[config.mk]
export PLATFORM = asap7
export DESIGN_NAME = register_bus_arbiter
export DESIGN_NICKNAME = d
export VERILOG_FILES = /design/src/rtl/register_bus_arbiter_pkg.sv /design/src/rtl/register_bus_arbiter.sv
export SDC_FILE = /design/constraint.sdc
export NUM_CORES = 1
export LEC_CHECK = 0
export BUFFER_PORTS_ARGS = -buffer_cell BUFx2_ASAP7_75t_R
export CORE_ASPECT_RATIO = 1.4
export CORE_UTILIZATION = 40
export CORNER = TC
export DETAILED_ROUTE_END_ITERATION = 10
export HOLD_SLACK_MARGIN = 2.0
export PLACE_DENSITY = 0.68
export SYNTH_ARGS = -nofsm -noshare
export SYNTH_HDL_FRONTEND = slang
export SYNTH_SLANG_ARGS = --single-unit
[constraint.sdc]
# times in ps, capacitances in fF
create_clock -name ipClk -period 520 [get_ports ipClk]
set_input_delay 104 -clock ipClk [delete_from_list [all_inputs] [get_ports ipClk]]
set_output_delay 104 -clock ipClk [all_outputs]
set_load 2 [all_outputs]
[src/rtl/register_bus_arbiter_pkg.sv]
// Shared types for the register-bus arbiter: FSM state encoding and the
// latched request record of the winning master.
package register_bus_arbiter_pkg;

    localparam int REG_ADDR_WIDTH = 8;
    localparam int REG_DATA_WIDTH = 32;

    typedef enum logic [1:0] {
        IDLE,
        ISSUE,
        WAIT
    } arb_state_t;

    typedef struct packed {
        logic [REG_ADDR_WIDTH-1:0] address;
        logic [REG_DATA_WIDTH-1:0] wr_data;
        logic                      wr_enable;
    } reg_request_t;

endpackage

[src/rtl/register_bus_arbiter.sv]
// Two-master round-robin arbiter in front of a register file with a
// one-cycle registered read port; every transaction returns one response.
module register_bus_arbiter
    import register_bus_arbiter_pkg::*;
#(
    parameter int ADDR_WIDTH = REG_ADDR_WIDTH,
    parameter int DATA_WIDTH = REG_DATA_WIDTH
) (
    input  logic                  ipClk,
    input  logic                  ipReset,

    input  logic                  ipValid0,
    input  logic [ADDR_WIDTH-1:0] ipAddress0,
    input  logic [DATA_WIDTH-1:0] ipWrData0,
    input  logic                  ipWrEnable0,
    output logic                  opReady0,
    output logic                  opRdValid0,
    output logic [DATA_WIDTH-1:0] opRdData0,

    input  logic                  ipValid1,
    input  logic [ADDR_WIDTH-1:0] ipAddress1,
    input  logic [DATA_WIDTH-1:0] ipWrData1,
    input  logic                  ipWrEnable1,
    output logic                  opReady1,
    output logic                  opRdValid1,
    output logic [DATA_WIDTH-1:0] opRdData1,

    output logic [ADDR_WIDTH-1:0] opAddress,
    output logic [DATA_WIDTH-1:0] opWrData,
    output logic                  opWrEnable,
    input  logic [DATA_WIDTH-1:0] ipRdData
);

    arb_state_t   state, next_state;
    reg_request_t pick;
    logic         take;
    logic         grant_one;
    // Master that won the most recent grant; doubles as the owner of the
    // transaction currently in ISSUE/WAIT.
    logic         last_grant;

    always_ff @(posedge ipClk) begin
        if (ipReset) state <= IDLE;
        else         state <= next_state;
    end

    always_comb begin
        next_state = state;
        take       = 1'b0;
        grant_one  = 1'b0;
        case (state)
            IDLE: begin
                if (ipValid0 || ipValid1) begin
                    take       = 1'b1;
                    grant_one  = ipValid1 && (!ipValid0 || !last_grant);
                    next_state = ISSUE;
                end
            end
            ISSUE:   next_state = WAIT;
            WAIT:    next_state = IDLE;
            default: next_state = IDLE;
        endcase
    end

    always_comb begin
        pick = '0;
        if (grant_one) begin
            pick.address   = REG_ADDR_WIDTH'(ipAddress1);
            pick.wr_data   = REG_DATA_WIDTH'(ipWrData1);
            pick.wr_enable = ipWrEnable1;
        end else begin
            pick.address   = REG_ADDR_WIDTH'(ipAddress0);
            pick.wr_data   = REG_DATA_WIDTH'(ipWrData0);
            pick.wr_enable = ipWrEnable0;
        end
    end

    always_ff @(posedge ipClk) begin
        if (ipReset) begin
            last_grant <= 1'b1;
            opAddress  <= '0;
            opWrData   <= '0;
            opWrEnable <= 1'b0;
            opReady0   <= 1'b0;
            opReady1   <= 1'b0;
            opRdValid0 <= 1'b0;
            opRdValid1 <= 1'b0;
            opRdData0  <= '0;
            opRdData1  <= '0;
        end else begin
            opReady0   <= 1'b0;
            opReady1   <= 1'b0;
            opRdValid0 <= 1'b0;
            opRdValid1 <= 1'b0;
            opWrEnable <= 1'b0;
            if (take) begin
                opAddress  <= ADDR_WIDTH'(pick.address);
                opWrData   <= DATA_WIDTH'(pick.wr_data);
                opWrEnable <= pick.wr_enable;
                last_grant <= grant_one;
                opReady0   <= !grant_one;
                opReady1   <= grant_one;
            end
            // Read data for the ISSUE-cycle address is on ipRdData during WAIT.
            if (state == WAIT) begin
                if (last_grant) begin
                    opRdValid1 <= 1'b1;
                    opRdData1  <= ipRdData;
                end else begin
                    opRdValid0 <= 1'b1;
                    opRdData0  <= ipRdData;
                end
            end
        end
    end

endmodule

==> flow_summary.ini, run 1 <==
[logic_synthesis]
synthAdderAreaFrac_pct = 0
synth_area_leader_cell = DFFHQNx1
yosys.area_share.simple_pct = 25.3
postSynth.asyncResetShare_pct = 0
post-synth-top-count-cell = INVx1
syn_area_per_cell_um2 = 0.125
ys_ff_latch = 112
synth_compound_area_share_pct = 16.8
synth_top_area_share_pct = 45.0
syn-num-nets = 699
seq_area_frac_synth_pct = 45.0
yosys_warnings = 1
synth_commonest_cells = INVx1, DFFHQNx1, NAND2x1, OA211x2, OR3x1
netlist_top_cells_area = DFFHQNx1, OA211x2, NAND2x1
synth_ff_type = DFFHQNx1
syn-instance-count = 581
synth-xor-area-share_pct = 0
ys_types = 21
syn_area_um2 = 72.6
synth_comb_area_leader = simple AND/OR/NAND/NOR gates

[route]
drtPass1Iterations = 3
vias = 5808
ant_nets = 0
via_per_inst = 6.49
first_iter_violations = 93
drc = 0
wl_per_cell_um = 1.92
drt_wl_total_um = 1720

[floorplanning]
ios = 227
core-area_um2 = 178
start_util_pct = 40.9
die-area_um2 = 240
rows = 58
fp.dieH_um = 17.9
die_w_um = 13.4

[placed_design]
gp_congestion = 0.559
dp.cells = 879
dpl_cell_area_um2 = 88.8
dpl.hpwl_um = 1240
io_buffers = 226

[finish]
layout.nets = 892
antenna_cells = 0
design_area_um2 = 91.3
layout-drive-gt1-share_pct = 51.0
final_cells = 895
fillers = 922
post-route-util_pct = 51.4
syn2layout_area_growth_pct = 25.8

[pwr]
max-vdd-ir-drop_mv = 2.31
power_density_nw_per_um2 = 6410
leakagePower_nw = 82.7

[clock_tree]
holdBufCountCts = 0
numCtsBuffers = 9
cts_resized = 0
cts_setup_buffers = 0
cts_root_buffer = BUFx4
clock-sinks = 112
clock_tree.buffer_depth = 2
clock_latency_ps = 67
htreeDepth = 3
cts_tree = built
path_clk_slew_ps = 33

[sta]
clock_skew_ps = 4.75
period_share_pct = 60.2
hold_viol = 0
fin_crit_ps = 313
setup_violations = 0
grt_setup_unrepaired = false
fmax_mhz = 3200
worstMarginPinSlew_ps = 210
hold_slack_ps = 53.3
fin_setup_tns_ps = 0
slew_headroom_pct = 34.4
report.final.slew_viol_count = 0

[global_route]
grt_overflow = 0
grt_start_max_net_pins = 87
grt_first_pass_wirelength_um = 2700
grt_usage_pct = 8.45
first_global_vias = 5672

[min_path]
hold_path.class = in -> reg

[setup_path]
worst-endpoint-required_ps = 576
path_max_fanout = 52
path_class = reg -> reg
crit_arrival_ps = 369
critPathLaunchType = register
end_kind = register

[flow_run]
maxCapViolCount = 0

[run_status]
outcome = finished, final reports clean
==> per-layer routing <==
metal  track usage (%)  wire length [um]  up-vias
M1                   -                 -     2310
M2                19.1               655     2952
M3                15.3               752      451
M4                4.59               231       95
M5                2.81                75        0
M6                   0                 0        0
M7                   0                 0        -
==> kinds of logic after synthesis <==
| kind of cell | after synthesis |
|---|---|
| DFF | 112 |
| and+or+nand+nor | 196 |
| buffers and inverters | 163 |
| AOI/OAI and AO/OA | 110 |
==> stage by stage <==
stage	setup WS, ps	total power [mW]
final	207	0.585
after global routing	195	0.600
after CTS	220	0.587
after detailed placement	180	0.438
after global placement	188	0.437
after floorplan	275	0.400
==> power breakdown <==
group          switching (mW)  leakage [nW]  internal, mW
logic                  0.0687          54.9        0.0703
clock network          0.0914          2.79        0.0666
registers             0.00814          25.0         0.280
==> cell type report <==
class                           instances  area [um^2]  area share, %
Clock buffer                           12         1.63           1.79
Inverter                              113         4.96           5.43
Multi-Input combinational cell        306         30.6           33.5
Tap cell                              116         3.38           3.70
Clock inverter                          4        0.904          0.990
Timing Repair Buffer                  232         17.2           18.8
Sequential cell                       112         32.7           35.8
==> critical path: stages (launching register included) <==
cell	delay [ps]
DFFHQNx1	73
INVx1	18
OR3x1	72
BUFx6f	52
NAND2x1	26
OA211x2	30
==> cells in the final DEF (no fill, tap or decap), types with 2 or more instances in the layout <==
cell type / count
OR3x1: 42
NAND2x1: 65
INVx6: 2
OA21x2: 41
OAI21x1: 2
DFFHQNx1: 112
OR4x1: 40
AND2x2: 2
INVx1: 112
AND3x2: 37
BUFx6f: 3
AND3x1: 5
BUFx4: 9
NOR2x1: 2
OA211x2: 65
BUFx3: 3
BUFx2: 227
AND2x4: 2
==> worst paths after layout <==
path                                 start             to  slack [ps]  cells past startpoint
worst max register to register  last_grant  opRdData0[20]         207                      5
worst max-delay path            last_grant  opRdData0[20]         207                      5
worst min-delay path               ipReset     opRdValid1          53                      2
worst min register to register    state[1]       state[1]          72                      1
==> state kept, by name (all words and copies together), names as in the netlist <==
| register | cells |
|---|---|
| last_grant | 1 |
| opAddress | 8 |
| opRdData0 | 32 |
| opRdData1 | 32 |
| opRdValid0 | 1 |
| opRdValid1 | 1 |
| opReady0 | 1 |
| opReady1 | 1 |
| opWrData | 32 |
| opWrEnable | 1 |
| state | 2 |
Note: power is estimated with default switching activity, not from simulation.
==> run 2, diff against run 1 <==
Settings changed: ABC_AREA from default to 1, PLACE_DENSITY 0.68 to 0.7.
Clock period 520 ps to 280 ps, I/O delays scaled along.
==> flow_summary.ini, run 2 <==
[run_status]
outcome = finished, final reports clean

[logic_synthesis]
synth_ff_type = DFFHQNx1
synth-xor-area-share_pct = 0
synth_comb_area_leader = compound AO/OA/AOI/OAI gates
seq_area_frac_synth_pct = 41.6
synthAdderAreaFrac_pct = 0
ys_types = 18
synth_top_area_share_pct = 41.6
synth_compound_area_share_pct = 43.3
ys_ff_latch = 112
postSynth.asyncResetShare_pct = 0
syn_area_um2 = 78.4
yosys_warnings = 1
yosys.area_share.simple_pct = 1.90
synth_area_leader_cell = DFFHQNx1
synth_commonest_cells = INVx1, OAI21x1, AOI21x1
syn_area_per_cell_um2 = 0.128
syn-instance-count = 611
syn-num-nets = 729
netlist_top_cells_area = DFFHQNx1, OAI21x1, AOI21x1

[finish]
syn2layout_area_growth_pct = 33.6
layout.nets = 1012
post-route-util_pct = 54.0
design_area_um2 = 105
reg_top3 = opRdData0 (32), opRdData1 (32), opWrData (32)
final_common_cell = BUFx2
layout-drive-gt1-share_pct = 37.9
final_cells = 1021
fillers = 1007
final_cell_mix = BUFx2, INVx1, OAI21x1
antenna_cells = 0

[route]
drtPass1Iterations = 3
first_iter_violations = 88
vias = 6019
drt_wl_total_um = 1740
wl_per_cell_um = 1.71
via_per_inst = 5.90
drc = 0
ant_nets = 0

[pwr]
leakagePower_nw = 88.9
max-vdd-ir-drop_mv = 3.64
power_density_nw_per_um2 = 10700
finalPower_mw = 1.12

[setup_path]
path_max_fanout = 53
cp.buffers_inverters = 3
end_kind = register
crit_arrival_ps = 294
crit_chain = INVx1 -> AND3x1 -> BUFx10 -> BUFx3 -> AOI21x1
critPathMaxStageDelay_ps = 69
reg2reg_to = opRdData0[29]
r2r_start = state[1]
worst-endpoint-required_ps = 334
slowest_stage = DFFHQNx1
cp_top_family = buffers and inverters
path_class = reg -> reg
r2r_cells = 5
critPathLaunchType = register
ff2ff_setup_slack_ps = 40

[sta]
fin_crit_ps = 240
fin_setup_tns_ps = 0
clock_skew_ps = 4.04
report.final.slew_viol_count = 0
fin_ws_ps = 39.9
worstMarginPinSlew_ps = 107
fmax_mhz = 4170
slew_headroom_pct = 66.5
hold_viol = 0
period_share_pct = 85.7
setup_violations = 0
grt_setup_unrepaired = false
hold_slack_ps = 5.49

[floorplanning]
ios = 227
start_util_pct = 40.5
fp.dieH_um = 18.6
die-area_um2 = 257
rows = 61
core-area_um2 = 194
die_w_um = 13.8

[global_route]
grt_first_pass_wirelength_um = 2780
grt_overflow = 0
first_global_vias = 5785
grt_usage_pct = 8.38
grt_start_max_net_pins = 54

[min_path]
whs_endpoint = opAddress[0]
hold_path.class = in -> reg
min_delay_path_depth = 3
min_from = ipAddress1[0]

[placed_design]
dp.cells = 934
io_buffers = 226
dpl.hpwl_um = 1340
place_ws_ps = 48.9
gp_congestion = 0.562
dpl_cell_area_um2 = 97.4

[clock_tree]
cts_setup_buffers = 0
numCtsBuffers = 9
path_clk_slew_ps = 34
cts_root_buffer = BUFx4
clock-sinks = 112
clock_latency_ps = 67
htreeDepth = 3
clock_tree.buffer_depth = 2
cts_tree = built

[flow_run]
maxCapViolCount = 0
## run 2: cell count changes after synthesis, sizes merged, moves of 41 or more
cell / previous run / this run
OAI21: 2 / 146
NAND2: 65 / 3
OA211: 65 / 0
AOI21: 0 / 145
OR3: 42 / 1
OA21: 41 / 0
## run 2: how the worst max path moves through the flow
stage,from,to,slack [ps],cells past startpoint
3_5_place_dp,ipValid0,opWrData[18],49,7
2_1_floorplan,state[0],opAddress[7],63,6
5_1_grt,state[1],opRdData0[29],28,5
6_report,state[1],opRdData0[29],40,5
3_3_place_gp,state[1],opRdData1[6],50,5
4_1_cts,state[1],opRdData1[6],48,5
## run 2: repair_timing
item                                    4_1_cts  5_1_grt
endpoints found under the setup margin        0        0
hold buffers                                 41       30
gates resized for setup                       0        0
endpoints found under the hold margin        41       37
## run 2: layout make-up
| cell class | instances | area [um^2] | area share [%] |
|---|---|---|---|
| clock inverters | 3 | 0.569 | 0.543 |
| multi-input cells | 306 | 35.4 | 33.8 |
| inverters | 148 | 6.56 | 6.26 |
| flip-flops and latches | 112 | 32.7 | 31.2 |
| well taps | 122 | 3.56 | 3.40 |
| clock buffers | 13 | 1.66 | 1.59 |
| repair buffers | 317 | 24.3 | 23.2 |
## run 2: where the power goes
part           internal (mW)  total, mW  switching (mW)  leakage (nW)
Sequential             0.519      0.529          0.0100          25.0
Clock                  0.119      0.283           0.164          2.59
Combinational          0.119      0.308           0.188          61.3
Total                  0.757       1.12           0.363          88.9
## run 2: layer usage
metal	wire, um	global-route usage [%]	vias to the layer above
M7	0	0	-
M6	0	0	0
M4	212	4.67	109
M3	811	16.1	350
M5	89	3.10	0
M2	626	17.4	3056
M1	-	-	2504
## run 2: cell families (layout without fill, tap and decap cells)
logic type / Yosys count / after routing
AO/OA/AOI/OAI: 291 / 291
buffers and inverters: 193 / 481
flip-flops: 112 / 112
AND/OR/NAND/NOR: 15 / 15
## run 2: worst min-delay path, delay by kind of cell
family / cells / cell delay, ps
buffers and inverters: 1 / 16
AOI/OAI and AO/OA: 2 / 21
==> run 3, diff against run 2 <==
Settings changed: CORE_ASPECT_RATIO 1.4 to 0.8.
==> flow_summary.ini, run 3 (same netlist as run 2, synthesis figures left out) <==
[run_status]
outcome = finished, final reports clean

[flow_run]
maxCapViolCount = 0

[floorplanning]
ios = 227
die_w_um = 17.7
start_util_pct = 40.5
die-area_um2 = 256
fp.dieH_um = 14.5
core-area_um2 = 194
rows = 46

[finish]
post-route-util_pct = 54.4
reg_top3 = opRdData0 (32), opRdData1 (32), opWrData (32)
syn2layout_area_growth_pct = 34.3
final_cells = 1010
final_common_cell = BUFx2
final_cell_mix = BUFx2, INVx1, OAI21x1
antenna_cells = 0
layout-drive-gt1-share_pct = 39.2
layout.nets = 1031

[sta]
fin_crit_ps = 256
clock_skew_ps = 4.80
fmax_mhz = 3900
report.final.slew_viol_count = 0
worstMarginPinSlew_ps = 139
hold_viol = 0
grt_setup_unrepaired = false
slew_headroom_pct = 56.4
fin_setup_tns_ps = 0
setup_violations = 0
period_share_pct = 91.5

[route]
drt_wl_total_um = 1790
routed-wl-m4_um = 191
drtPass1Iterations = 4
via_per_inst = 6.11
wl_per_cell_um = 1.77
ant_nets = 0
wl_m3_um = 819
drc = 0
first_iter_violations = 42
vias = 6172
wl_m2_um = 654

[global_route]
grt_usage_pct = 8.41
grt_overflow = 0
grt_first_pass_wirelength_um = 2780
grt_start_max_net_pins = 53
first_global_vias = 5853

[setup_path]
crit_chain = NAND2x2 -> NOR2x2 -> INVx3 -> BUFx3 -> AOI21x1 -> AOI21x1 -> BUFx2
r2r_start = state[0]
critPathLaunchType = register
path_class = reg -> reg
cpMostUsedCell = AOI21x1
cp.buffers_inverters = 3
r2r_cells = 7
critPathMaxStageDelay_ps = 73
ff2ff_setup_slack_ps = 24
reg2reg_to = opWrData[4]
crit_arrival_ps = 315
worst-endpoint-required_ps = 338
path_max_fanout = 13
end_kind = register
slowest_stage = DFFHQNx1
cp_top_family = buffers and inverters

[pwr]
leakagePower_nw = 90.1
max-vdd-ir-drop_mv = 5.77
power_density_nw_per_um2 = 10800

[clock_tree]
cts_resized = 0
path_clk_slew_ps = 35
holdBufCountCts = 53
cts_tree = built
cts_setup_buffers = 0
clock_tree.buffer_depth = 2
numCtsBuffers = 9
clock_latency_ps = 68
htreeDepth = 3
clock-sinks = 112
cts_root_buffer = BUFx4

[min_path]
min_from = ipWrData1[1]
min_delay_path_depth = 3
hold_path.class = in -> reg
whs_endpoint = opWrData[1]

[placed_design]
dpl.hpwl_um = 1330
gp_congestion = 0.546
io_buffers = 226
dp.cells = 904
run 3: cell count changes in the layout (fill, tap and decap cells not counted):
cell	change
BUFx10	+1
BUFx2	+18
BUFx3	+3
BUFx4f	-2
BUFx6f	-4
CKINVDCx5p33	+1
INVx3	+1
INVx4	+1
INVx6	-1
INVx8	+1
run 3: final cells by class:
class / count / area [um^2]
fill: 986 / 88.5
timing repair buffer: 336 / 25.6
clock inverter: 6 / 1.09
clock buffer: 10 / 1.36
multi-input combinational: 306 / 35.4
tap: 92 / 2.68
inverter: 148 / 6.55
sequential: 112 / 32.7
run 3: how the worst max path moves through the flow:
| stage | from | endpoint | slack [ps] | cells past startpoint |
|---|---|---|---|---|
| 3_5_place_dp | state[0] | opWrData[31] | 43 | 6 |
| 4_1_cts | state[0] | opWrData[31] | 26 | 7 |
| 5_1_grt | state[0] | opWrData[0] | 10 | 7 |
| 2_1_floorplan | state[0] | opAddress[7] | 63 | 6 |
| 3_3_place_gp | state[0] | opWrData[5] | 46 | 6 |
| 6_report | state[0] | opWrData[4] | 24 | 7 |
run 3: report_power, final:
group,switching [mW],internal (mW)
Combinational,0.191,0.125
Clock,0.178,0.110
Sequential,0.00996,0.519
run 3: per-layer routing:
layer / GRT usage, % / share of wire (%) / vias up
M7: 0 / 0 / -
M6: 0 / 0 / 0
M5: 3.61 / 6.9 / 0
M4: 3.59 / 11 / 149
M3: 15.4 / 46 / 357
M2: 18.8 / 37 / 3124
M1: - / - / 2542
run 3: metrics by stage:
step / power [mW] / setup slack, ps / hold slack [ps] / instance area [um^2]
2_1_floorplan: 0.757 / 63.4 / 58.5 / 78.4
3_3_place_gp: 0.843 / 46.3 / 66.0 / 96.4
6_report: 1.13 / 23.9 / 5.58 / 105
4_1_cts: 1.13 / 25.7 / 2.09 / 103
3_5_place_dp: 0.845 / 43.4 / 66.4 / 96.4
5_1_grt: 1.17 / 10.3 / 2.07 / 105
run 3: worst min-delay path, stage by stage:
cell	delay, ps
BUFx2	16
AOI21x1	11
AOI21x1	9
